**src/rtl/mux3_bus_arbiter_if.sv**
```systemverilog
// Handshake bundle between three burst requesters, the arbiter and the shared
// result bus. slave = arbiter view, master = requester/downstream view.
interface mux3_bus_arbiter_if;
  logic [2:0] req_valid;
  logic [2:0] req_last;
  logic [2:0] req_ready;
  logic [1:0] mux_sel;
  logic       out_valid;
  logic       out_ready;
  logic       out_last;
  logic [2:0] grant;
  logic       limit_err;

  modport slave (
    input  req_valid, req_last, out_ready,
    output req_ready, mux_sel, out_valid, out_last, grant, limit_err
  );

  modport master (
    output req_valid, req_last, out_ready,
    input  req_ready, mux_sel, out_valid, out_last, grant, limit_err
  );
endinterface

```
**src/rtl/mux3_bus_arbiter.sv**
```systemverilog
// Round-robin owner selection for the shared 3:1 result mux; holds the owner for
// a whole burst and releases on last beat or after MAX_BEATS accepted beats.
module mux3_bus_arbiter #(
  parameter int MAX_BEATS = 16,
  parameter int CNT_W     = 5
) (
  input  logic               clk,
  input  logic               reset,
  mux3_bus_arbiter_if.slave  bus
);
  typedef enum logic {IDLE, BUSY} state_t;

  state_t           state;
  logic [CNT_W-1:0] beat_cnt;
  logic [1:0]       rr_ptr;
  logic [2:0]       grant_q;
  logic [1:0]       sel_q;
  logic             err_q;

  logic             busy;
  logic [3:0]       vld_ext;
  logic [3:0]       last_ext;
  logic             accept;
  logic [CNT_W-1:0] cnt_inc;
  logic             hit_limit;
  logic             release_burst;
  logic             pick_vld;
  logic [1:0]       pick;

  // sel_q is 11 while idle, so pad the per-requester vectors to a 4-entry table
  assign busy     = (state == BUSY);
  assign vld_ext  = {1'b0, bus.req_valid};
  assign last_ext = {1'b0, bus.req_last};

  assign bus.out_valid = busy & vld_ext[sel_q];
  assign bus.out_last  = busy & last_ext[sel_q];
  assign bus.req_ready = (busy && bus.out_ready) ? grant_q : 3'b000;
  assign bus.grant     = grant_q;
  assign bus.mux_sel   = sel_q;
  assign bus.limit_err = err_q;

  assign accept        = bus.out_valid & bus.out_ready;
  assign cnt_inc       = beat_cnt + 1'b1;
  assign hit_limit     = (cnt_inc == CNT_W'(MAX_BEATS));
  assign release_burst = accept & (bus.out_last | hit_limit);

  // Scan rr_ptr+1, +2, +3; iterating backwards lets the nearest requester win.
  always_comb begin
    pick_vld = 1'b0;
    pick     = 2'd0;
    for (int k = 3; k >= 1; k--) begin
      automatic int idx = (int'(rr_ptr) + k) % 3;
      if (bus.req_valid[idx]) begin
        pick_vld = 1'b1;
        pick     = 2'(idx);
      end
    end
  end

  always_ff @(posedge clk) begin
    if (reset) begin
      state    <= IDLE;
      grant_q  <= 3'b000;
      sel_q    <= 2'b11;
      beat_cnt <= '0;
      rr_ptr   <= 2'd2;
      err_q    <= 1'b0;
    end else begin
      err_q <= 1'b0;
      case (state)
        IDLE: begin
          if (pick_vld) begin
            state    <= BUSY;
            grant_q  <= 3'b001 << pick;
            sel_q    <= pick;
            beat_cnt <= '0;
          end
        end
        BUSY: begin
          if (release_burst) begin
            state    <= IDLE;
            grant_q  <= 3'b000;
            sel_q    <= 2'b11;
            beat_cnt <= '0;
            rr_ptr   <= sel_q;
            err_q    <= hit_limit & ~bus.out_last;
          end else if (accept) begin
            beat_cnt <= cnt_inc;
          end
        end
        default: state <= IDLE;
      endcase
    end
  end
endmodule
```
**src/flat_wrapper.sv**
```systemverilog
// flat-port wrapper written by rule: the top's interface ports become plain ports
module mux3_bus_arbiter_flat 
#(
  parameter int MAX_BEATS = 16,
  parameter int CNT_W     = 5
)
  (clk, reset, bus_req_valid, bus_req_last, bus_out_ready, bus_req_ready, bus_mux_sel, bus_out_valid, bus_out_last, bus_grant, bus_limit_err);
  mux3_bus_arbiter_if bus_i ();
  input  logic clk;
  input  logic reset;
  input wire logic [$bits(bus_i.req_valid)-1:0] bus_req_valid;
  input wire logic [$bits(bus_i.req_last)-1:0] bus_req_last;
  input wire logic [$bits(bus_i.out_ready)-1:0] bus_out_ready;
  output wire logic [$bits(bus_i.req_ready)-1:0] bus_req_ready;
  output wire logic [$bits(bus_i.mux_sel)-1:0] bus_mux_sel;
  output wire logic [$bits(bus_i.out_valid)-1:0] bus_out_valid;
  output wire logic [$bits(bus_i.out_last)-1:0] bus_out_last;
  output wire logic [$bits(bus_i.grant)-1:0] bus_grant;
  output wire logic [$bits(bus_i.limit_err)-1:0] bus_limit_err;
  assign bus_i.req_valid = bus_req_valid;
  assign bus_i.req_last = bus_req_last;
  assign bus_i.out_ready = bus_out_ready;
  assign bus_req_ready = bus_i.req_ready;
  assign bus_mux_sel = bus_i.mux_sel;
  assign bus_out_valid = bus_i.out_valid;
  assign bus_out_last = bus_i.out_last;
  assign bus_grant = bus_i.grant;
  assign bus_limit_err = bus_i.limit_err;
  mux3_bus_arbiter #(.MAX_BEATS(MAX_BEATS), .CNT_W(CNT_W)) u_core (.clk(clk), .reset(reset), .bus(bus_i));
endmodule
```
**config.mk**
```make
export PLATFORM = asap7
export DESIGN_NAME = mux3_bus_arbiter_flat
export DESIGN_NICKNAME = d
export VERILOG_FILES = /design/src/rtl/mux3_bus_arbiter_if.sv /design/src/rtl/mux3_bus_arbiter.sv /design/src/flat_wrapper.sv
export SDC_FILE = /design/constraint.sdc
export NUM_CORES = 1
export LEC_CHECK = 0
export BUFFER_PORTS_ARGS = -buffer_cell BUFx2_ASAP7_75t_R
export CAP_MARGIN = 15
export CORE_UTILIZATION = 30
export CORNER = TC
export CTS_CLUSTER_DIAMETER = 40
export CTS_CLUSTER_SIZE = 25
export DETAILED_ROUTE_END_ITERATION = 7
export PLACE_DENSITY_LB_ADDON = 0.25
export SLEW_MARGIN = 20
export SYNTH_ARGS = -nofsm -noshare
export SYNTH_HDL_FRONTEND = slang
export SYNTH_SLANG_ARGS = --single-unit
```
**constraint.sdc**
```tcl
# times in ps, capacitances in fF
create_clock -name clk -period 280 [get_ports clk]
set_input_delay 56 -clock clk [delete_from_list [all_inputs] [get_ports clk]]
set_output_delay 56 -clock clk [all_outputs]
set_load 5 [all_outputs]
```
==> results of run 1 <==
[state kept, by name (all words and copies together), names as in the netlist]
| name | cells |
|---|---|
| u_core.bus.mux_sel | 2 |
| u_core.beat_cnt | 5 |
| u_core.bus.limit_err | 1 |
| u_core.busy | 1 |
| u_core.rr_ptr | 2 |
| u_core.bus.grant | 3 |
[area by class of cell]
type                    instances  area share, %
clock buffers                   3           1.18
multi-input cells              80           46.0
inverters                      16           4.01
flip-flops and latches         14           22.0
repair buffers                 41           19.3
well taps                      48           7.55
[worst min-delay path by stage]
stage,from,cells after the start,endpoint,slack [ps]
after floorplan,u_core.beat_cnt[4]$_SDFFE_PP0P_,3,u_core.bus.limit_err$_SDFF_PP0_,78
after global placement,u_core.bus.grant[2]$_SDFFE_PP0P_,2,u_core.bus.grant[2]$_SDFFE_PP0P_,70
after detailed placement,u_core.bus.grant[2]$_SDFFE_PP0P_,2,u_core.bus.grant[2]$_SDFFE_PP0P_,72
after CTS,reset,3,u_core.rr_ptr[0]$_SDFFE_PP0P_,46
after global routing,reset,3,u_core.rr_ptr[0]$_SDFFE_PP0P_,48
final,reset,3,u_core.rr_ptr[0]$_SDFFE_PP0P_,48
[cell families after synthesis]
kind of cell	count (synthesis)	share of synthesized area [%]
flip-flops	14	29.9
buffers and inverters	21	8.64
AO/OA/AOI/OAI	39	33.8
AND/OR/NAND/NOR	41	27.6
[worst max-delay path: cells and delay by family (launching register included)]
kind | cells | cell delay [ps]
compound gates | 2 | 49
buf+inv | 2 | 46
flops | 1 | 58
simple gates | 2 | 42
[stage by stage]
| step | hold slack, ps | setup slack, ps | cells |
|---|---|---|---|
| after floorplan | 77.7 | 20.6 | 115 |
| after global placement | 70.1 | 8.31 | 188 |
| after detailed placement | 72.3 | 3.57 | 188 |
| after CTS | 46.2 | -14.7 | 200 |
| after global routing | 47.7 | -21.4 | 202 |
| final | 47.9 | -14.4 | 202 |
[metal layers]
layer	GRT usage [%]	part of all wire, %
M7	0	0
M6	0	0
M5	1.96	5.0
M4	1.98	7.0
M3	10.9	50
M2	9.86	37
[timing repair]
item,4_1_cts,5_1_grt
gates resized for setup,8,4
pin swaps,1,1
setup endpoints to repair,2,5
setup buffers,9,2
hold buffers,0,0
[cell usage in the layout, fill, tap and decap left out, types with 4 or more instances in the layout]
cell type	instances
BUFx6f_ASAP7_75t_R	4
OR3x1_ASAP7_75t_R	6
AND3x1_ASAP7_75t_R	8
AO21x1_ASAP7_75t_R	10
AND2x2_ASAP7_75t_R	8
BUFx3_ASAP7_75t_R	20
OA211x2_ASAP7_75t_R	4
INVx1_ASAP7_75t_R	13
OA21x2_ASAP7_75t_R	9
DFFHQNx1_ASAP7_75t_R	14
BUFx2_ASAP7_75t_R	20
NOR2x1_ASAP7_75t_R	5
AOI21x1_ASAP7_75t_R	4
[power by group]
group / leakage (nW) / internal (W) / switching, W
Clock: 0.205 / 0.0000111 / 0.0000183
Combinational: 14.7 / 0.0000249 / 0.0000262
Sequential: 3.08 / 0.0000617 / 0.00000139
Total: 18.0 / 0.0000977 / 0.0000459
==> impl_metrics.csv, run 1 <==
group,metric,value,unit
run_status,status,"finished with violations",
run_status,failed_checks,"setup timing",
logic_synthesis,syn-mean-instance-area,0.119,um2
detailed_routing,detailroute.via_count,1186,
detailed_routing,wirelength_m2,111,um
setup_path,crit_path_start,"u_core.bus.mux_sel[0]$_SDFFE_PP1P_",
logic_synthesis,synthDistinctLibCells,28,
die,rows,24,
clocking,h-tree-depth,1,
logic_synthesis,synth.cell_area,13.7,um2
timing,timing.fmax,3400,MHz
timing,final_setup_margin,-14.4,ps
setup_path,worst-r2r-cell-count,7,
clocking,cts_buffers,3,
die,floorplan.core_area,43.4,um2
die,die_h,8.75,um
timing,fin_tns_setup,-14.4,ps
placement,hpwlAfterDp,228,um
timing,max_slew.worst_pin.slew,64.8,ps
setup_path,worst_setup_path_endpoint,"bus_out_valid",
setup_path,slowest_delay,58,ps
global_routing,grt-ovfl-total,0,
logic_synthesis,synthTopCellsByCount,"14 x DFFHQNx1_ASAP7_75t_R, 14 x INVx1_ASAP7_75t_R, 10 x AO21x1_ASAP7_75t_R, 9 x AND2x2_ASAP7_75t_R, 9 x OA21x2_ASAP7_75t_R",
detailed_routing,wl_m3,152,um
logic_synthesis,netlist_instances,115,
cells_and_area,antenna_cells_inserted,0,
clocking,cts_tree,"built",
timing,max-slew-margin-rel,79.8,%
clocking,clk_pin_slew,25,ps
logic_synthesis,async_flop_share,0,%
timing,fin_worst_skew,2.66,ps
setup_path,regToRegEndpoint,"u_core.beat_cnt[3]$_SDFFE_PP0P_",
timing,period_share,105,%
setup_path,critical_path.slowest_cell,"DFFHQNx1_ASAP7_75t_R",
clocking,cts_num_sinks,14,
min_path,holdCritPathClass,"primary input to register",
global_routing,grt_pass1_wl,496,um
cells_and_area,layout.cell_area.non_filler,18.5,um2
timing,fin_crit,294,ps
setup_path,setup.reg_to_reg.worst_slack,13,ps
placement,area_post_placement,17.0,um2
global_routing,grt_use_total,5.10,%
run,cap_violations,0,
cells_and_area,final_core_utilization,42.7,%
cells_and_area,multiInputGateArea,8.53,um2
cells_and_area,layout-drive-gt1-share,51.3,%
placement,place.port_buffers,19,
setup_path,critical_path.most_common_cell,"AND2x2_ASAP7_75t_R",
setup_path,crit_fanout,4,
setup_path,worstPathRequired,224,ps
timing,timing_hold_violations_final,0,
logic_synthesis,synth_top_area_cell,"DFFHQNx1_ASAP7_75t_R",
timing,timing.final.setup_violations,1,
power,post-layout-total-power,0.000144,W
setup_path,worst_path_arrival,238,ps
cells_and_area,seq_area,4.08,um2
setup_path,worst_setup_path_start_kind,"register",
detailed_routing,detailroute.wirelength.m4,21,um
setup_path,regToRegStartpoint,"u_core.bus.mux_sel[1]$_SDFFE_PP1P_",
detailed_routing,wl_per_cell,1.50,um
setup_path,crit_path_cell_trace,"BUFx3 -> AND2x2 -> AO21x2 -> AO21x1 -> AND2x2 -> BUFx6f",
die,fp.dieW,8.75,um
die,io_pins,20,
logic_synthesis,synth_area_leaders,"DFFHQNx1_ASAP7_75t_R 30%, OA21x2_ASAP7_75t_R 6.7%, AO21x1_ASAP7_75t_R 6.4%",
detailed_routing,drt_pre_antenna_iters,2,
power,leakage,18.0,nW
cells_and_area,final_net_count,165,
clocking,worstSkewPairLatency,42,ps
logic_synthesis,ys_dominant_reg_cell,"DFFHQNx1_ASAP7_75t_R",
global_routing,first_global_vias,1145,
setup_path,setup.worst_path.end_class,"output pin",
die,start_util,31.5,%
power,power_density,7750,nW/um2
cells_and_area,area_growth,35.8,%
global_routing,grt_max_degree,13,
detailed_routing,detail_route.wirelength,302,um
placement,gp_congestion,0.479,
timing,slew_violations,0,
logic_synthesis,synthesis.yosys.warnings,1,
clocking,cts_root_buf,"BUFx2_ASAP7_75t_R",
cells_and_area,filler_cell_count,248,
die,dieArea,76.5,um2
setup_path,crit_type,"register to output pin",
logic_synthesis,post-synth-top-area-fraction,29.9,%
logic_synthesis,ys_ff_latch,14,
power,worst_ir_drop_vdd,1.38,mV
detailed_routing,route.detailed.vias_per_inst,5.87,
detailed_routing,first_iter_violations,9,
detailed_routing,drc_errors,0,
detailed_routing,drt.antenna.violating_nets,0,
timing,rsz0062_at_grt,"true",
clocking,clk_path_buf_depth,2,
logic_synthesis,ys_seq_area_share,29.9,%
logic_synthesis,syn_nets,124,
Power figures use the tool's default switching activity.
==> run 2, diff against run 1 <==
--- a/config.mk
+++ b/config.mk
@@ -13,6 +13,7 @@
 export CTS_CLUSTER_SIZE = 25
 export DETAILED_ROUTE_END_ITERATION = 7
 export PLACE_DENSITY_LB_ADDON = 0.25
+export SKIP_CTS_REPAIR_TIMING = 1
 export SLEW_MARGIN = 20
 export SYNTH_ARGS = -nofsm -noshare
 export SYNTH_HDL_FRONTEND = slang
==> impl_metrics.csv, run 2 (synthesis results as in run 1) <==
group,metric,value,unit
run_status,status,"finished with violations",
run_status,failed_checks,"setup timing",
setup_path,worstPathRequired,224,ps
die,rows,24,
power,leakage,17.0,nW
timing,slew_violations,0,
cells_and_area,area_growth,31.7,%
die,io_pins,20,
detailed_routing,detail_route.wirelength,293,um
setup_path,worst_setup_path_start_kind,"register",
min_path,holdCritPathClass,"primary input to register",
timing,timing_hold_violations_final,0,
detailed_routing,route.detailed.vias_per_inst,5.82,
timing,timing.fmax,3340,MHz
cells_and_area,largest_register_by_flop_count,"u_core.beat_cnt",
global_routing,grt_pass1_wl,468,um
clocking,h-tree-depth,1,
placement,place.port_buffers,19,
placement,gp_congestion,0.479,
timing,fin_crit,300,ps
detailed_routing,drt.antenna.violating_nets,0,
clocking,cts_buffers,3,
detailed_routing,drc_errors,0,
placement,hpwlAfterDp,228,um
die,start_util,31.5,%
clocking,cts_num_sinks,14,
clocking,clk_pin_slew,25,ps
setup_path,worst_path_arrival,244,ps
cells_and_area,antenna_cells_inserted,0,
cells_and_area,largest_reg_flops,5,
die,dieArea,76.5,um2
clocking,cts_tree,"built",
die,floorplan.core_area,43.4,um2
setup_path,crit_fanout,5,
detailed_routing,wl_per_cell,1.48,um
setup_path,crit_type,"register to output pin",
setup_path,setup.worst_path.end_class,"output pin",
clocking,clk_path_buf_depth,2,
timing,period_share,107,%
cells_and_area,final_net_count,161,
global_routing,grt_max_degree,13,
die,fp.dieW,8.75,um
cells_and_area,finalNonFillerCells,198,
timing,fin_worst_skew,2.75,ps
detailed_routing,detailroute.via_count,1152,
cells_and_area,layout-drive-gt1-share,48.7,%
power,worst_ir_drop_vdd,1.40,mV
die,die_h,8.75,um
cells_and_area,final_core_utilization,41.5,%
global_routing,first_global_vias,1081,
power,power_density,7720,nW/um2
detailed_routing,first_iter_violations,18,
detailed_routing,drt_pre_antenna_iters,2,
global_routing,grt-ovfl-total,0,
clocking,cts_root_buf,"BUFx2_ASAP7_75t_R",
placement,numPlacedInstances,188,
cells_and_area,layout_commonest_cell,"BUFx2_ASAP7_75t_R",
timing,final_setup_margin,-19.5,ps
clocking,worstSkewPairLatency,42,ps
timing,max-slew-margin-rel,72.6,%
global_routing,grt_use_total,4.81,%
run,cap_violations,0,
cells_and_area,layout_common_cells,"20 x BUFx2_ASAP7_75t_R, 18 x BUFx3_ASAP7_75t_R, 14 x INVx1_ASAP7_75t_R, 14 x DFFHQNx1_ASAP7_75t_R, 10 x AO21x1_ASAP7_75t_R",
timing,timing.final.setup_violations,2,
timing,max_slew.worst_pin.slew,87.6,ps
cells_and_area,filler_cell_count,238,
timing,rsz0062_at_grt,"true",
-- run 2: cell count changes in the layout (fill, tap and decap cells not counted) --
cell and delta:
AO32x1_ASAP7_75t_R +1, AO32x2_ASAP7_75t_R -1, AND2x4_ASAP7_75t_R -1, BUFx6f_ASAP7_75t_R -2
INVx1_ASAP7_75t_R +1, AND2x2_ASAP7_75t_R +1, BUFx3_ASAP7_75t_R -2, INVx2_ASAP7_75t_R -1
-- run 2: metrics by stage --
step	setup WS, ps	total power (W)	hold WS [ps]	instance area [um2]	setup TNS [ps]
finish	-19.5	0.000139	47.3	18.0	-21.9
global route	-28.2	0.000144	47.7	18.0	-66.5
CTS	-34.8	0.000135	46.2	17.2	-63.3
detailed placement	3.57	0.000107	72.3	17.0	0
global placement	8.31	0.000107	70.1	17.0	0
floorplan	20.6	0.0000959	77.7	13.7	0
-- run 2: worst paths after layout --
check	start	to	slack, ps	depth (start not counted)
worst min register to register	u_core.bus.grant[2]$_SDFFE_PP0P_	u_core.bus.grant[2]$_SDFFE_PP0P_	71	2
worst max-delay path	u_core.bus.mux_sel[0]$_SDFFE_PP1P_	bus_out_valid	-20	6
worst min-delay path	reset	u_core.rr_ptr[0]$_SDFFE_PP0P_	47	3
worst max register to register	u_core.bus.mux_sel[0]$_SDFFE_PP1P_	u_core.beat_cnt[1]$_SDFFE_PP0P_	0.8	6
-- run 2: power breakdown --
part           leakage [nW]  switching, W  internal [W]
registers              3.08    0.00000202     0.0000617
clock network         0.205     0.0000185     0.0000111
logic                  13.7     0.0000241     0.0000214
-- run 2: routing by layer --
layer	vias to the layer above	global-route usage (%)	wire, um
M1	478	-	-
M2	599	9.29	106
M3	58	10.1	149
M4	17	2.04	21
M5	0	1.96	15
M6	0	0	0
M7	-	0	0
-- run 2: critical path, cell delays in order (launching register included) --
cell and delay, ps:
DFFHQNx1_ASAP7_75t_R 70, BUFx3_ASAP7_75t_R 26, AND3x2_ASAP7_75t_R 30, BUFx6f_ASAP7_75t_R 18, AO21x1_ASAP7_75t_R 15, AND2x2_ASAP7_75t_R 22, BUFx6f_ASAP7_75t_R 19
-- run 2: cell type report --
type	count	area, um2	share of cell area [%]
well taps	48	1.40	7.78
clock buffers	3	0.219	1.22
multi-input cells	80	8.46	47.0
flip-flops and latches	14	4.08	22.7
inverters	16	0.729	4.05
repair buffers	37	3.11	17.3
==> run 3, diff against run 2 <==
==> constraint.sdc (replaced) <==
# times in ps, capacitances in fF
create_clock -name clk -period 306 [get_ports clk]
set_input_delay 61.2 -clock clk [delete_from_list [all_inputs] [get_ports clk]]
set_output_delay 61.2 -clock clk [all_outputs]
set_load 5 [all_outputs]
==> impl_metrics.csv, run 3 (synthesis results as in run 1) <==
group,metric,value,unit
global_routing,grt_pass1_wl,497,um
clocking,cts_num_sinks,14,
detailed_routing,detail_route.wirelength,295,um
cells_and_area,layout_commonest_cell,"BUFx2_ASAP7_75t_R",
cells_and_area,layout-drive-gt1-share,44.5,%
power,power_density,7300,nW/um2
cells_and_area,antenna_cells_inserted,0,
global_routing,grt_max_degree,14,
die,fp.dieW,8.75,um
cells_and_area,layout_common_cells,"20 x BUFx2_ASAP7_75t_R, 14 x INVx1_ASAP7_75t_R, 13 x DFFHQNx1_ASAP7_75t_R, 10 x AO21x1_ASAP7_75t_R",
clocking,h-tree-depth,1,
timing,fin_crit,299,ps
power,worst_ir_drop_vdd,1.66,mV
die,rows,24,
run_status,status,"finished clean",
die,io_pins,20,
setup_path,critical_path.slowest_cell,"DFFHQNx2_ASAP7_75t_R",
setup_path,slowest_delay,77,ps
global_routing,first_global_vias,1033,
global_routing,grt-ovfl-total,0,
detailed_routing,drc_errors,0,
timing,max_slew.worst_pin.slew,90.1,ps
cells_and_area,area_growth,23.1,%
setup_path,worstPathRequired,245,ps
setup_path,crit_type,"register to output pin",
placement,pre_cts_ws,26.5,ps
detailed_routing,first_iter_violations,15,
detailed_routing,drt_pre_antenna_iters,3,
timing,timing.final.setup_violations,0,
clocking,clk_path_buf_depth,2,
power,post-layout-total-power,0.000123,W
die,floorplan.core_area,43.4,um2
timing,fin_tns_setup,0,ps
cells_and_area,largest_reg_flops,5,
clocking,clk_pin_slew,26,ps
detailed_routing,route.detailed.vias_per_inst,5.82,
cells_and_area,final_core_utilization,38.7,%
cells_and_area,multiInputGateArea,8.46,um2
setup_path,setup.worst_path.end_class,"output pin",
cells_and_area,final_net_count,148,
setup_path,crit_fanout,7,
die,start_util,31.5,%
timing,period_share,97.7,%
timing,timing.fmax,3350,MHz
setup_path,critical_path.n_buffers_inverters,1,
setup_path,worst_setup_path_start_kind,"register",
die,die_h,8.75,um
min_path,holdCritPathClass,"primary input to register",
global_routing,grt_use_total,5.12,%
placement,gp_congestion,0.483,
run,cap_violations,0,
setup_path,crit_path_cell_trace,"AND2x2 -> AO21x2 -> AO21x1 -> AND2x2 -> BUFx6f",
timing,rsz0062_at_grt,"true",
clocking,cts_tree,"built",
timing,slew_violations,0,
detailed_routing,wl_per_cell,1.59,um
setup_path,worst_path_arrival,238,ps
clocking,cts_root_buf,"BUFx2_ASAP7_75t_R",
clocking,worstSkewPairLatency,42,ps
detailed_routing,drt.antenna.violating_nets,0,
setup_path,critical_path.most_common_cell,"AND2x2_ASAP7_75t_R",
cells_and_area,filler_cell_count,221,
timing,fin_worst_skew,2.79,ps
timing,timing_hold_violations_final,0,
detailed_routing,detailroute.via_count,1076,
clocking,cts_buffers,3,
cells_and_area,largest_register_by_flop_count,"u_core.beat_cnt",
timing,final_setup_margin,7.09,ps
setup_path,path_delay_family,"flip-flops",
placement,hpwlAfterDp,231,um
die,dieArea,76.5,um2
timing,max-slew-margin-rel,71.8,%
power,leakage,14.9,nW
cells_and_area,seq_area,4.10,um2
placement,place.port_buffers,19,
timing,hold_slack,41.8,ps
==> run 3: cell count changes in the layout (fill, tap and decap cells not counted) <==
| cell | delta |
|---|---|
| DFFHQNx1_ASAP7_75t_R | -1 |
| BUFx3_ASAP7_75t_R | -12 |
| DFFHQNx2_ASAP7_75t_R | +1 |
| BUFx6f_ASAP7_75t_R | -1 |
==> run 3: layout make-up <==
class | instances | share of cell area [%]
Timing Repair Buffer | 24 | 11.4
Inverter | 16 | 4.34
Multi-Input combinational cell | 80 | 50.3
Sequential cell | 14 | 24.4
Tap cell | 48 | 8.33
Clock buffer | 3 | 1.30
==> run 3: stage by stage <==
stage          cells  cell area [um2]
2_1_floorplan    115             13.7
3_3_place_gp     179             16.2
3_5_place_dp     179             16.2
4_1_cts          182             16.4
5_1_grt          185             16.8
6_report         185             16.8
==> run 3: final timing paths <==
path | start | end | slack (ps) | cells past startpoint
min reg2reg | u_core.bus.grant[1]$_SDFFE_PP0P_ | u_core.bus.grant[1]$_SDFFE_PP0P_ | 70 | 2
max | u_core.bus.mux_sel[0]$_SDFFE_PP1P_ | bus_out_valid | 7 | 5
min | reset | u_core.rr_ptr[0]$_SDFFE_PP0P_ | 42 | 2
max reg2reg | u_core.bus.mux_sel[0]$_SDFFE_PP1P_ | u_core.beat_cnt[1]$_SDFFE_PP0P_ | 10 | 6
==> run 3: per-layer routing <==
layer	up-vias	GRT usage, %	wire, um
M7	-	0	0
M6	0	0	0
M3	44	9.91	144
M2	565	11.1	118
M5	0	1.74	12
M4	15	2.25	20
M1	452	-	-
==> run 3: report_power, final <==
part	total (W)	internal [W]	switching, W
Combinational	0.0000365	0.0000156	0.0000208
Sequential	0.0000587	0.0000565	0.00000222
Clock	0.0000275	0.0000102	0.0000173
Total	0.000123	0.0000824	0.0000403
